$ cat config.mk
export PLATFORM = ihp-sg13g2
export DESIGN_NAME = mem_stage_ctrl_flat
export DESIGN_NICKNAME = d
export VERILOG_FILES = /design/src/rtl/mem_stage_ctrl_pkg.sv /design/src/rtl/mem_stage_ctrl_if.sv /design/src/rtl/mem_stage_ctrl_wait_timer.sv /design/src/rtl/mem_stage_ctrl.sv /design/src/flat_wrapper.sv
export SDC_FILE = /design/constraint.sdc
export NUM_CORES = 1
export LEC_CHECK = 0
export BUFFER_PORTS_ARGS = -buffer_cell sg13g2_buf_2
export CORE_ASPECT_RATIO = 1.5
export CORE_MARGIN = 22
export CORE_UTILIZATION = 45
export CTS_CLUSTER_DIAMETER = 60
export DETAILED_ROUTE_END_ITERATION = 8
export MAX_ROUTING_LAYER = Metal4
export PLACE_DENSITY_LB_ADDON = 0.05
export SETUP_SLACK_MARGIN = 0.15
export SLEW_MARGIN = 15
export SYNTH_ARGS = -nofsm -noshare
export SYNTH_HDL_FRONTEND = slang
export SYNTH_SLANG_ARGS = --single-unit
$ cat constraint.sdc
create_clock -name clk -period 1 [get_ports clk]
set_input_delay 0.1 -clock clk [delete_from_list [all_inputs] [get_ports clk]]
set_output_delay 0.1 -clock clk [all_outputs]
set_load 0.005 [all_outputs]
$ cat src/rtl/mem_stage_ctrl_pkg.sv
`default_nettype none
// ============================================================================
// Module   : mem_stage_ctrl_pkg
// Purpose  : Shared state encoding and default widths for the MEM-stage control
// Revision : 1.0 - initial release
// ============================================================================
package mem_stage_ctrl_pkg;

  localparam int DEF_ADDR_W = 32;
  localparam int DEF_DATA_W = 32;

  // Wait counter is wide enough for the largest legal TIMEOUT (255)
  localparam int CNT_W = 8;

  typedef enum logic [1:0] {
    ST_IDLE   = 2'd0,
    ST_ACCESS = 2'd1,
    ST_DONE   = 2'd2
  } state_e;

endpackage
`default_nettype wire

$ cat src/rtl/mem_stage_ctrl_if.sv
`default_nettype none
// ============================================================================
// Module   : mem_stage_ctrl_if
// Purpose  : Data-memory req/ack bus between the MEM-stage control and memory
// Revision : 1.0 - initial release
// ============================================================================
interface mem_stage_ctrl_if
  import mem_stage_ctrl_pkg::*;
#(
  parameter int ADDR_W = DEF_ADDR_W,
  parameter int DATA_W = DEF_DATA_W
);

  logic              req;
  logic              we;
  logic [ADDR_W-1:0] addr;
  logic [DATA_W-1:0] wdata;
  logic              ack;
  logic [DATA_W-1:0] rdata;

  modport master (
    output req, we, addr, wdata,
    input  ack, rdata
  );

  modport slave (
    input  req, we, addr, wdata,
    output ack, rdata
  );

endinterface
`default_nettype wire

$ cat src/rtl/mem_stage_ctrl_wait_timer.sv
`default_nettype none
// ============================================================================
// Module   : mem_stage_ctrl_wait_timer
// Purpose  : Access wait counter with clear/enable; flags the last allowed cycle
// Revision : 1.0 - initial release
// ============================================================================
module mem_stage_ctrl_wait_timer
  import mem_stage_ctrl_pkg::*;
#(
  parameter int TIMEOUT = 15   // legal range 1..255
) (
  input  wire logic clk,
  input  wire logic rst,
  input  wire logic clr,
  input  wire logic en,
  output logic      term
);

  localparam logic [CNT_W-1:0] TERM_VAL = CNT_W'(TIMEOUT - 1);

  logic [CNT_W-1:0] cnt_q, cnt_d;

  always_comb begin
    cnt_d = cnt_q;
    if (clr) begin
      cnt_d = '0;
    end else if (en) begin
      cnt_d = cnt_q + CNT_W'(1);
    end
  end

  always_ff @(posedge clk) begin
    if (rst) begin
      cnt_q <= '0;
    end else begin
      cnt_q <= cnt_d;
    end
  end

  assign term = (cnt_q == TERM_VAL);

endmodule
`default_nettype wire

$ cat src/rtl/mem_stage_ctrl.sv
`default_nettype none
// ============================================================================
// Module   : mem_stage_ctrl
// Purpose  : MEM-stage sequencer around a variable-latency data memory
// Revision : 1.0 - initial release
// ============================================================================
module mem_stage_ctrl
  import mem_stage_ctrl_pkg::*;
#(
  parameter int ADDR_W  = DEF_ADDR_W,
  parameter int DATA_W  = DEF_DATA_W,
  parameter int TIMEOUT = 15
) (
  input  wire logic              clk,
  input  wire logic              rst,
  input  wire logic              mem_read,
  input  wire logic              mem_write,
  input  wire logic [ADDR_W-1:0] mem_addr,
  input  wire logic [DATA_W-1:0] mem_wdata,
  mem_stage_ctrl_if.master       dmem,
  output logic                   pipe_stall,
  output logic                   wb_bubble,
  output logic [DATA_W-1:0]      rdata_out,
  output logic                   mem_err,
  input  wire logic              err_clr
);

  state_e            state_q, state_d;
  logic              we_q, we_d;
  logic [ADDR_W-1:0] addr_q, addr_d;
  logic [DATA_W-1:0] wdata_q, wdata_d;
  logic [DATA_W-1:0] rdata_q, rdata_d;
  logic              err_q, err_d;
  logic              stall_c;
  logic              in_access;
  logic              timer_term;

  assign in_access = (state_q == ST_ACCESS);

  mem_stage_ctrl_wait_timer #(
    .TIMEOUT (TIMEOUT)
  ) u_wait_timer (
    .clk  (clk),
    .rst  (rst),
    .clr  (!in_access),
    .en   (in_access),
    .term (timer_term)
  );

  always_comb begin
    state_d = state_q;
    we_d    = we_q;
    addr_d  = addr_q;
    wdata_d = wdata_q;
    rdata_d = rdata_q;
    err_d   = err_q & ~err_clr;
    stall_c = 1'b0;

    case (state_q)
      ST_IDLE: begin
        if (mem_read || mem_write) begin
          stall_c = 1'b1;
          addr_d  = mem_addr;
          wdata_d = mem_wdata;
          we_d    = mem_write;      // a write wins when both are flagged
          state_d = ST_ACCESS;
        end
      end
      ST_ACCESS: begin
        stall_c = 1'b1;
        if (dmem.ack) begin
          if (!we_q) begin
            rdata_d = dmem.rdata;
          end
          state_d = ST_DONE;
        end else if (timer_term) begin
          rdata_d = '0;
          err_d   = 1'b1;           // timeout set beats a same-cycle clear
          state_d = ST_DONE;
        end
      end
      ST_DONE: begin
        // Inputs ignored here so the same EX/MEM contents cannot re-trigger
        state_d = ST_IDLE;
      end
      default: begin
        state_d = ST_IDLE;
      end
    endcase
  end

  always_ff @(posedge clk) begin
    if (rst) begin
      state_q <= ST_IDLE;
      we_q    <= 1'b0;
      addr_q  <= '0;
      wdata_q <= '0;
      rdata_q <= '0;
      err_q   <= 1'b0;
    end else begin
      state_q <= state_d;
      we_q    <= we_d;
      addr_q  <= addr_d;
      wdata_q <= wdata_d;
      rdata_q <= rdata_d;
      err_q   <= err_d;
    end
  end

  assign dmem.req   = in_access;
  assign dmem.we    = we_q;
  assign dmem.addr  = addr_q;
  assign dmem.wdata = wdata_q;

  assign pipe_stall = stall_c & ~rst;
  assign wb_bubble  = stall_c & ~rst;
  assign rdata_out  = rdata_q;
  assign mem_err    = err_q;

endmodule
`default_nettype wire
$ cat src/flat_wrapper.sv
// flat-port wrapper written by rule: the top's interface ports become plain ports
module mem_stage_ctrl_flat import mem_stage_ctrl_pkg::*;
#(
  parameter int ADDR_W  = DEF_ADDR_W,
  parameter int DATA_W  = DEF_DATA_W,
  parameter int TIMEOUT = 15
)
  (clk, rst, mem_read, mem_write, mem_addr, mem_wdata, pipe_stall, wb_bubble, rdata_out, mem_err, err_clr, dmem_req, dmem_we, dmem_addr, dmem_wdata, dmem_ack, dmem_rdata);
  mem_stage_ctrl_if #(.ADDR_W(ADDR_W), .DATA_W(DATA_W)) dmem_i ();
  input  wire logic clk;
  input  wire logic rst;
  input  wire logic mem_read;
  input  wire logic mem_write;
  input  wire logic [ADDR_W-1:0] mem_addr;
  input  wire logic [DATA_W-1:0] mem_wdata;
  output logic pipe_stall;
  output logic wb_bubble;
  output logic [DATA_W-1:0] rdata_out;
  output logic mem_err;
  input  wire logic err_clr;
  output wire logic [$bits(dmem_i.req)-1:0] dmem_req;
  output wire logic [$bits(dmem_i.we)-1:0] dmem_we;
  output wire logic [$bits(dmem_i.addr)-1:0] dmem_addr;
  output wire logic [$bits(dmem_i.wdata)-1:0] dmem_wdata;
  input wire logic [$bits(dmem_i.ack)-1:0] dmem_ack;
  input wire logic [$bits(dmem_i.rdata)-1:0] dmem_rdata;
  assign dmem_req = dmem_i.req;
  assign dmem_we = dmem_i.we;
  assign dmem_addr = dmem_i.addr;
  assign dmem_wdata = dmem_i.wdata;
  assign dmem_i.ack = dmem_ack;
  assign dmem_i.rdata = dmem_rdata;
  mem_stage_ctrl #(.ADDR_W(ADDR_W), .DATA_W(DATA_W), .TIMEOUT(TIMEOUT)) u_core (.clk(clk), .rst(rst), .mem_read(mem_read), .mem_write(mem_write), .mem_addr(mem_addr), .mem_wdata(mem_wdata), .dmem(dmem_i), .pipe_stall(pipe_stall), .wb_bubble(wb_bubble), .rdata_out(rdata_out), .mem_err(mem_err), .err_clr(err_clr));
endmodule
Word level (Yosys, flattened, before mapping)
Index checks and enable logic that the tools add are counted.
{"block": "word_totals", "register_bits": 108, "inputBits": 102, "out_inout_bits": 101, "wordCells": 37}
{"block": "op_classes", "add_sub_neg": 1, "eq_ne": 5, "mux": 12, "bitwise_logic": 5, "reduce_logical": 7}
{"cell": "$mux 32", "count": 3}
{"cell": "$add 8x1->8 const B", "count": 1}
{"cell": "$eq 8x4->1 const B", "count": 1}
{"cell": "$mux 2", "count": 3}
{"cell": "$mux 1", "count": 4}
{"cell": "$pmux 2 s2", "count": 1}
{"cell": "$reduce_and 2->1", "count": 2}
{"cell": "$ne 3x3->1 const B", "count": 1}
{"cell": "$not 1->1", "count": 3}
{"cell": "$reduce_and 3->1", "count": 1}
{"cell": "$and 1x1->1", "count": 2}
{"cell": "$eq 2x1->1 const B", "count": 1}
{"cell": "$logic_not 2->1", "count": 1}
{"cell": "$ne 2x1->1 const B", "count": 1}
{"cell": "$ne 2x2->1 const B", "count": 1}
{"cell": "$pmux 1 s2", "count": 1}
{"cell": "$reduce_bool 2->1", "count": 1}
{"cell": "$reduce_or 2->1", "count": 1}
{"cell": "$logic_or 1x1->1", "count": 1}

Longest topological paths before layout
Gate-level depths: netlist of run 1.
{"block": "depth", "ltp_word": 5, "depth_mapped": 6, "mapped_depth_nobuf": 4}

By module
Synthesis of run 1 repeated with hierarchy kept, for this count alone.
{"block": "hier_totals", "cells_unflattened": 534, "area_unflattened_um2": 9433.0}
{"mod": "mem_stage_ctrl", "instances": 1, "cells_each": 494, "area_per_inst_um2": 8716.3, "seq_area_each_um2": 4898.9}
{"mod": "mem_stage_ctrl_wait_timer", "instances": 1, "cells_each": 40, "area_per_inst_um2": 716.7, "seq_area_each_um2": 391.9}

Worst setup path before layout of run 1
OpenSTA, ideal clock, no wires.
{"block": "synth_path", "kind": "reg2reg", "from": "register u_core.u_wait_timer.cnt_q[1]", "to": "register u_core.rdata_q[10], in the netlist u_core.rdata_out[10]", "setup_ps": 126, "t_arrival_ps": 819, "required_ps": 874, "slack_ps": 55, "path_stages_with_launch": 7, "n_path_buf": 2, "period_less_slack_ps": 945, "cell_sequence": "dfrbpq_1 > nor2b_1 > nand4_1 > buf_4 > buf_8 > a221oi_1 > nor3_1"}
{"block": "synth_between", "elab_chain_cells": 3}
{"item": "start: declaration", "line": "mem_stage_ctrl_wait_timer.sv:21", "rtl": "logic [CNT_W-1:0] cnt_q, cnt_d;"}
{"item": "start signal: assignment", "line": "mem_stage_ctrl_wait_timer.sv:36", "rtl": "cnt_q <= cnt_d;"}
{"item": "$eq 8x4->1", "line": "mem_stage_ctrl_wait_timer.sv:40", "rtl": "assign term = (cnt_q == TERM_VAL);"}
{"item": "$reduce_bool 2->1 (no line)"}
{"item": "$reduce_and 3->1 (no line)"}
{"item": "end signal: assignment", "line": "mem_stage_ctrl.sv:105", "rtl": "rdata_q <= rdata_d;"}
{"item": "end: declaration", "line": "mem_stage_ctrl.sv:32", "rtl": "logic [DATA_W-1:0] rdata_q, rdata_d;"}
Every way passes these cells.
A chain may end at the register's enable or synchronous reset.

Worst setup path in the final report of run 1
{"block": "layout_path", "from": "register u_core.state_q[1]", "to": "register u_core.rdata_q[23], in the netlist u_core.rdata_out[23]"}
{"block": "layout_between", "elab_chain_cells": 2}
{"item": "start: declaration", "line": "mem_stage_ctrl.sv:28", "rtl": "state_e state_q, state_d;"}
{"item": "start signal: assignment", "line": "mem_stage_ctrl.sv:101", "rtl": "state_q <= state_d;"}
{"item": "$eq 2x1->1", "line": "mem_stage_ctrl.sv:59", "rtl": "case (state_q)"}
{"item": "$reduce_and 3->1 (no line)"}
Every way passes these cells.

==> results of run 1 <==
kinds of logic after synthesis:
kind of cell,count (synthesis),synth area share
other,1,0.000823
and+or+nand+nor,193,0.173
buffers and inverters,46,0.0580
xor gates and xnor gates,7,0.0115
DFF,108,0.600
AOI/OAI and AO/OA,133,0.157
power by group:
group / internal, uW / switching (uW) / total (uW)
sequential: 6170 / 117 / 6290
combinational: 1340 / 944 / 2280
clock: 2530 / 1320 / 3850
total: 10000 / 2380 / 12400
per-layer routing:
layer   vias up  wire length (um)  global-route usage
Metal1     2733                 -                   -
Metal2     2688             16900               0.293
Metal3      173             11700               0.152
Metal4        0              1110             0.00556
Metal5        -                 0                   -
what timing repair did:
| action | in CTS | in global routing |
|---|---|---|
| gates resized for setup | 243 | 99 |
| setup buffers | 33 | 13 |
| cloned | 0 | 0 |
| hold endpoints to repair | 93 | 2 |
| setup endpoints to repair | 108 | 111 |
| hold buffers | 93 | 2 |
| pin swaps | 113 | 90 |
state kept, by name (all words and copies together), names as in the netlist:
signal / cells
u_core.dmem.we: 1
u_core.dmem.addr: 32
u_core.dmem.wdata: 32
u_core.u_wait_timer.cnt_q: 8
u_core.mem_err: 1
u_core.state_q: 2
u_core.rdata_out: 32
final cells by class:
class                      count  share of cell area
sequential                   108               0.314
clock inverter                 4             0.00129
tie                          108              0.0465
multi-input combinational    333               0.232
inverter                       2            0.000968
timing repair buffer         437               0.356
clock buffer                  28              0.0492
per-stage QoR:
step                hold slack [ns]  setup TNS (ns)  cells  worst slack (ns)
floorplan                     0.206               0    595             0.104
detailed placement            0.274           -1.56    847           -0.0638
CTS                         0.00279          -0.391   1005           -0.0443
finish                       0.0316           -3.06   1020            -0.109
global route                 0.0307           -9.58   1020            -0.205
global placement              0.269          -0.151    847           -0.0226
worst register-to-register path, stage delays in order (launching register included):
cell and delay [ns]:
dfrbpq_2 0.20, nand2b_2 0.12, nor3_2 0.16, buf_2 0.13, buf_8 0.09, buf_16 0.07, a221oi_1 0.09, nor3_2 0.12
Yosys cell counts, drive strengths merged:
cell type  number
xor2            5
nand2         132
nor2b           4
nand3           3
a221oi         32
a21o            1
nand2b          4
nor2           11
dfrbpq        108
and4            1
nand3b          1
a21oi         100
inv             2
buf            44
nor3           35
nand4           2
tiehi           1
xnor2           2
worst paths after layout:
| check | end | slack [ns] | depth (start not counted) |
|---|---|---|---|
| worst max-delay path | u_core.rdata_out[23]$_SDFFE_PP0P_ | -0.11 | 7 |
| worst min-delay path | u_core.rdata_out[9]$_SDFFE_PP0P_ | 0.03 | 3 |
| worst min register to register | u_core.rdata_out[13]$_SDFFE_PP0P_ | 0.29 | 2 |
| worst max register to register | u_core.rdata_out[23]$_SDFFE_PP0P_ | -0.11 | 7 |
==> impl_metrics.json, run 1 <==
{
  "ys_ff_latch": 108,
  "worstSetupStartpointType": "register",
  "postSynthAreaPerCell_um2": 18.1,
  "fin_nets": 1109,
  "yosys.area.top_type": "dfrbpq_1",
  "status": "finished with violations",
  "power.density_nw_per_um2": 737,
  "worstReg2RegStart": "u_core.state_q[1]$_SDFFE_PP0P_",
  "grt_pass1_vias": 5626,
  "crit_arrival_ns": 1.27,
  "final_cell_area_um2": 16900,
  "syn_area_um2": 8820,
  "ir_drop_mv": 36.7,
  "std_cell_rows": 45,
  "cp_top_family": "simple AND/OR/NAND/NOR gates",
  "cp_max_fo": 5,
  "synthTopCellsByArea": "dfrbpq_1, nand2_1, a21oi_1, a221oi_1, nor3_1",
  "fin_util": 0.871,
  "worst_pin_slew_ns": 0.249,
  "dieArea_um2": 34100,
  "die_height_um": 215,
  "port_buffers": 202,
  "layout_common_cells": "buf_2, nand2_2, tiehi",
  "period_needed_ns": 1.11,
  "clk_pin_slew_worst_paths_ns": 0.03,
  "critPathKind": "reg2reg",
  "clock.fmax_mhz": 902,
  "min_from": "dmem_rdata[9]",
  "ys_seq_area_frac": 0.600,
  "skew_ns": 0.0112,
  "route.vias.total": 5594,
  "layout_setup_ws_ns": -0.109,
  "rsz0062_at_grt": "yes",
  "crit_required_ns": 1.16,
  "hold_viol": 0,
  "regArea_um2": 5300,
  "leakage_uw": 0.372,
  "initial_core_util": 0.456,
  "area_growth_pct": 91.2,
  "setup_viol_count_final": 81,
  "h-tree-depth": 4,
  "gp_congestion": 0.740,
  "ant_nets": 0,
  "ys_types": 24,
  "wl_per_cell_um": 29.1,
  "pin_count": 203,
  "cts_tree": "built",
  "period_share": 1.11,
  "first_iter_violations": 398,
  "drv_cap": 0,
  "crit_path_cell_trace": "nand2b_2, nor3_2, buf_2, buf_8, buf_16, a221oi_1, nor3_2",
  "startpoint": "u_core.state_q[1]$_SDFFE_PP0P_",
  "drive_gt1_frac": 0.508,
  "track_usage": 0.151,
  "viasPerCell": 5.48,
  "synth_top_area_frac": 0.600,
  "multiInputGateArea_um2": 3910,
  "clock_sink_count": 108,
  "drv_fanout": 1,
  "fill_cells": 523,
  "postPlaceCellArea_um2": 11800,
  "max_stage_delay_ns": 0.20,
  "timing.slew.headroom": 0.901,
  "cpMostUsedCell": "nor3_2",
  "clkLatencyLatePin_ns": 0.30,
  "power.total_uw": 12400,
  "cts_max_path_buffers": 2,
  "grt_max_degree": 17,
  "core_um2": 19400,
  "cts_made_buffers": 17,
  "end_kind": "register",
  "diodes": 0,
  "drv_slew": 0,
  "cp_num_buf_inv": 3,
  "layout_commonest_cell": "buf_2",
  "hold_class": "in2reg",
  "wl_um": 29700,
  "violations": "fanout limit, setup timing",
  "overflow": 0,
  "cts-root-buf": "buf_8",
  "route.detailed.drc": 0,
  "drt-pass1-iter-count": 4,
  "yosysWarnings": 1,
  "antenna_found_initial": 0,
  "critical_path.slowest_cell": "dfrbpq_2",
  "netlist_instances": 488,
  "n_tap_cell": 0,
  "fp.dieW_um": 158,
  "dp_hpwl_um": 18100,
  "grt_pass1_wl_um": 41200
}
(Power assumes the default switching activity.)
==> run 2, diff against run 1 <==
Settings changed: SKIP_CTS_REPAIR_TIMING set to 1.
==> run 2 against run 1 <==
Against the previous run: utilization down 4.5 points; global-route usage down 3.0 points; largest power group unchanged; the flow finishes with violations (hold timing, fanout limit, setup timing); hold slack worse by 0.033 ns; clock skew down 0.00086 ns; sequential power about the same; register-to-register slack better by 0.04 ns; first-iteration DRC count down 31%; die area unchanged; critical path type unchanged; final cell count down 3.3%; final area down 5.2%; largest cell class is now registers; clock power about the same; setup slack better by 0.038 ns.
==> impl_metrics.json, run 2 (same netlist as run 1, synthesis figures left out) <==
{
  "end_kind": "register",
  "critPathKind": "reg2reg",
  "dp_hpwl_um": 18100,
  "highest_layer": "Metal4",
  "layout_common_cells": "buf_2, tiehi, dfrbpq_1",
  "cts_max_path_buffers": 2,
  "pin_count": 203,
  "layout_commonest_cell": "buf_2",
  "leakage_uw": 0.393,
  "std_cell_rows": 45,
  "dieArea_um2": 34100,
  "worstReg2RegStart": "u_core.state_q[1]$_SDFFE_PP0P_",
  "fin_nets": 1075,
  "holdPathStages": 3,
  "wl_per_cell_um": 27.4,
  "track_usage": 0.120,
  "viasPerCell": 5.26,
  "fill_cells": 641,
  "route.vias.total": 5187,
  "period_share": 1.07,
  "timing.slew.headroom": 0.891,
  "crit_required_ns": 1.16,
  "hold_viol": 1,
  "antenna_found_initial": 0,
  "grt_max_degree": 17,
  "clkLatencyLatePin_ns": 0.30,
  "drv_cap": 0,
  "cts_tree": "built",
  "initial_core_util": 0.456,
  "worstSetupStartpointType": "register",
  "grt_pass1_vias": 4787,
  "core_um2": 19400,
  "rr_endpoint": "u_core.rdata_out[24]$_SDFFE_PP0P_",
  "drv_fanout": 1,
  "ir_drop_mv": 29.7,
  "route.detailed.drc": 0,
  "grt_pass1_wl_um": 32700,
  "drt-pass1-iter-count": 4,
  "gp_congestion": 0.740,
  "status": "finished with violations",
  "metal2_length_um": 15500,
  "die_height_um": 215,
  "n_tap_cell": 0,
  "wl_um": 27000,
  "cts_made_buffers": 17,
  "violations": "hold timing, fanout limit, setup timing",
  "skew_ns": 0.0103,
  "clock_sink_count": 108,
  "min_from": "dmem_rdata[13]",
  "clock.fmax_mhz": 934,
  "first_iter_violations": 276,
  "clk_pin_slew_worst_paths_ns": 0.03,
  "fp.dieW_um": 158,
  "wl_metal4_um": 455,
  "cts-root-buf": "buf_8",
  "h-tree-depth": 4,
  "cp_max_fo": 7,
  "fin_util": 0.826,
  "wl_metal3_um": 11000,
  "hold_class": "in2reg",
  "drive_gt1_frac": 0.482,
  "ff2ff_setup_slack_ns": -0.07,
  "setup_viol_count_final": 42,
  "hold_ws_ns": -0.00184,
  "diodes": 0,
  "drv_slew": 0,
  "crit_arrival_ns": 1.23,
  "power.density_nw_per_um2": 759,
  "period_needed_ns": 1.07,
  "p_comb_frac": 0.167,
  "whs_endpoint": "u_core.rdata_out[13]$_SDFFE_PP0P_",
  "power_switching_uw": 2270,
  "ant_nets": 0,
  "overflow": 0,
  "worst_pin_slew_ns": 0.273,
  "intPower_uw": 9870,
  "area_growth_pct": 81.3,
  "p_clk_frac": 0.315,
  "seqPwrFrac": 0.518,
  "rsz0062_at_grt": "yes",
  "switching_share": 0.187,
  "port_buffers": 202,
  "rr_worst_depth": 6,
  "layout_setup_ws_ns": -0.0706
}
==> run 2: cell count changes in the layout (fill, tap and decap cells not counted) <==
cell / delta
a21oi_2: -9
buf_8: -13
nor3_1: +5
nand2_1: +14
nand2_2: -14
buf_2: -3
buf_16: -5
nor3_2: -5
a21oi_1: +9
buf_1: -5
buf_4: +6
dlygate4sd3_1: -14
==> run 2: cell type report <==
class                      instances  area, um^2  area share
tie                              108         784      0.0490
inverter                           2        16.3     0.00102
clock buffer                      28         829      0.0519
clock inverter                     4        21.8     0.00136
timing repair buffer             403        5270       0.329
sequential                       108        5300       0.331
multi-input combinational        333        3770       0.236
==> run 2: power groups by stage <==
| stage | Sequential, uW | Clock, uW | Combinational [uW] |
|---|---|---|---|
| 6_report | 6280 | 3830 | 2030 |
| 5_1_grt | 6300 | 4030 | 2150 |
| 4_1_cts | 6260 | 3870 | 1050 |
| 3_5_place_dp | 6310 | 0 | 1050 |
| 3_3_place_gp | 6300 | 0 | 1030 |
| 2_1_floorplan | 6300 | 0 | 473 |
==> run 2: critical path: stages (launching register included) <==
cell and delay [ns]:
dfrbpq_2 0.19, nand2b_2 0.12, nor3_2 0.16, buf_2 0.16, buf_4 0.12, a21oi_1 0.08, nor3_1 0.11
==> run 2: per-layer routing <==
metal	vias to the layer above	track usage
Metal5	-	-
Metal4	0	0.00190
Metal3	91	0.136
Metal2	2433	0.219
Metal1	2663	-
==> run 2: how the worst max path moves through the flow <==
| stage | start | to | slack (ns) | cells past startpoint |
|---|---|---|---|---|
| 2_1_floorplan | u_core.u_wait_timer.cnt_q[2]$_SDFF_PP0_ | u_core.rdata_out[10]$_SDFFE_PP0P_ | 0.10 | 6 |
| 3_3_place_gp | u_core.u_wait_timer.cnt_q[2]$_SDFF_PP0_ | u_core.rdata_out[18]$_SDFFE_PP0P_ | -0.02 | 6 |
| 3_5_place_dp | u_core.state_q[1]$_SDFFE_PP0P_ | u_core.dmem.addr[18]$_SDFFE_PP0P_ | -0.06 | 7 |
| 4_1_cts | u_core.state_q[1]$_SDFFE_PP0P_ | u_core.dmem.addr[18]$_SDFFE_PP0P_ | -0.1 | 7 |
| 5_1_grt | u_core.u_wait_timer.cnt_q[3]$_SDFF_PP0_ | u_core.rdata_out[3]$_SDFFE_PP0P_ | -0.13 | 6 |
| 6_report | u_core.state_q[1]$_SDFFE_PP0P_ | u_core.rdata_out[24]$_SDFFE_PP0P_ | -0.07 | 6 |
==> run 2: per-stage QoR <==
stage / worst slack [ns] / area [um^2] / total power [uW] / std cells / TNS [ns]
4_1_cts: -0.0981 / 12600 / 11200 / 879 / -3.23
3_5_place_dp: -0.0638 / 11800 / 7360 / 847 / -1.56
3_3_place_gp: -0.0226 / 11800 / 7330 / 847 / -0.151
2_1_floorplan: 0.104 / 9600 / 6770 / 595 / 0
5_1_grt: -0.128 / 16000 / 12500 / 986 / -6.25
6_report: -0.0706 / 16000 / 12100 / 986 / -0.799
==> run 3, diff against run 2 <==
Settings changed: CAP_MARGIN set to 0, CORE_UTILIZATION 45 to 54.
Clock period 1 ns to 1.3 ns, I/O delays scaled along.
==> run 3 against run 2 <==
Against the previous run: the flow finishes with violations (fanout limit); hold slack better by 0.0085 ns; combinational power is 59% lower; non-clock buffer count is 98 lower; sequential share of layout area is 8.1 points higher; flip-flop and latch count stayed put; first-iteration DRC count is 9.4% higher; die area is 13% lower; final cell count is 11% lower; register-to-register slack better by 0.24 ns; largest power group unchanged.
==> impl_metrics.json, run 3 (same netlist as run 1, synthesis figures left out) <==
{
  "status": "finished with violations",
  "violations": "fanout limit",
  "setup_viol_count_final": 0,
  "die_height_um": 201,
  "grt_pass1_vias": 4516,
  "end_kind": "register",
  "layout_common_cells": "buf_2, nand2_1, dfrbpq_1, tiehi, a21oi_1",
  "crit_required_ns": 1.46,
  "dpl.cell_count": 824,
  "use_metal3": 0.138,
  "startpoint": "u_core.state_q[1]$_SDFFE_PP0P_",
  "grt_pass1_wl_um": 31900,
  "period_needed_ns": 1.13,
  "antenna_found_initial": 0,
  "fin_setup_tns_ns": 0,
  "drv_slew": 0,
  "area_growth_pct": 45.4,
  "fill_cells": 705,
  "fp.dieW_um": 148,
  "power.density_nw_per_um2": 656,
  "layout_setup_ws_ns": 0.170,
  "stdcell_count": 877,
  "worstSetupStartpointType": "register",
  "crit_arrival_ns": 1.29,
  "h-tree-depth": 4,
  "max_stage_delay_ns": 0.19,
  "core_um2": 16100,
  "pin_count": 203,
  "critical_path.slowest_cell": "dfrbpq_1",
  "metal2_usage": 0.270,
  "track_usage": 0.137,
  "regArea_um2": 5290,
  "n_tap_cell": 0,
  "crit_path_cell_trace": "nand2b_1, nor3_2, buf_8, buf_2, buf_4, a221oi_1, nor3_1",
  "route.vias.total": 4735,
  "postPlaceCellArea_um2": 11500,
  "min_from": "mem_addr[6]",
  "std_cell_rows": 41,
  "critPathKind": "reg2reg",
  "grt_max_degree": 17,
  "power.total_uw": 8420,
  "period_share": 0.869,
  "pre_cts_ws_ns": 0.108,
  "hold_viol": 0,
  "top_usage_layer": "Metal2",
  "drive_gt1_frac": 0.282,
  "viasPerCell": 5.40,
  "drv_fanout": 1,
  "gp_congestion": 0.744,
  "layout_commonest_cell": "buf_2",
  "hold_class": "in2reg",
  "final_cell_area_um2": 12800,
  "cts_max_path_buffers": 2,
  "cp_max_fo": 8,
  "diodes": 0,
  "clock_sink_count": 108,
  "cts_tree": "built",
  "overflow": 0,
  "timing.slew.headroom": 0.927,
  "drt-pass1-iter-count": 4,
  "wl_um": 22700,
  "wl_per_cell_um": 25.9,
  "ant_nets": 0,
  "dieArea_um2": 29700,
  "clock.fmax_mhz": 885,
  "clk_pin_slew_worst_paths_ns": 0.03,
  "initial_core_util": 0.546,
  "clkLatencyLatePin_ns": 0.30,
  "use_metal4": 0.00316,
  "worst_pin_slew_ns": 0.183,
  "route.detailed.drc": 0,
  "port_buffers": 202,
  "drv_cap": 0,
  "cts-root-buf": "buf_8",
  "skew_ns": 0.00348,
  "multiInputGateArea_um2": 3010,
  "leakage_uw": 0.294,
  "fin_nets": 977,
  "rsz0062_at_grt": "yes",
  "ir_drop_mv": 7.91,
  "dp_hpwl_um": 18000,
  "first_iter_violations": 302,
  "cts_made_buffers": 17,
  "worstReg2RegStart": "u_core.state_q[1]$_SDFFE_PP0P_"
}
-- run 3: worst max-delay path, delay by kind of cell, from the launching register on --
family	cells	cell delay (ns)
DFF	1	0.19
and+or+nand+nor	3	0.36
buffers and inverters	3	0.35
AOI/OAI and AO/OA	1	0.08
-- run 3: power breakdown --
group          switching, uW  internal [uW]
Clock                    917           1850
Sequential              68.5           4750
Combinational            446            388
-- run 3: worst paths after layout --
kind	cells after the start	slack [ns]	end
setup / recovery	7	0.17	u_core.rdata_out[31]$_SDFFE_PP0P_
hold / removal	3	0.007	u_core.dmem.addr[6]$_SDFFE_PP0P_
setup reg to reg	7	0.17	u_core.rdata_out[31]$_SDFFE_PP0P_
hold reg to reg	2	0.29	u_core.rdata_out[0]$_SDFFE_PP0P_
-- run 3: area by class of cell --
class                   count  area share
flip-flops and latches    108       0.413
multi-input cells         333       0.235
repair buffers            305       0.230
tie cells                 108      0.0611
clock buffers              17      0.0584
clock inverters             4     0.00170
inverters                   2    0.000849
-- run 3: routing by layer --
layer / vias up / wire [um]
Metal2: 2127 / 12800
Metal3: 152 / 8920
Metal4: 0 / 1020
Metal5: - / 0
Metal1: 2456 / -
-- run 3: metrics by stage --
step | utilization | hold WS (ns)
final | 0.794 | 0.00666
after floorplan | - | 0.236
after global routing | 0.794 | -0.00373
after detailed placement | 0.714 | 0.276
after CTS | 0.762 | -0.0165
after global placement | 0.713 | 0.273
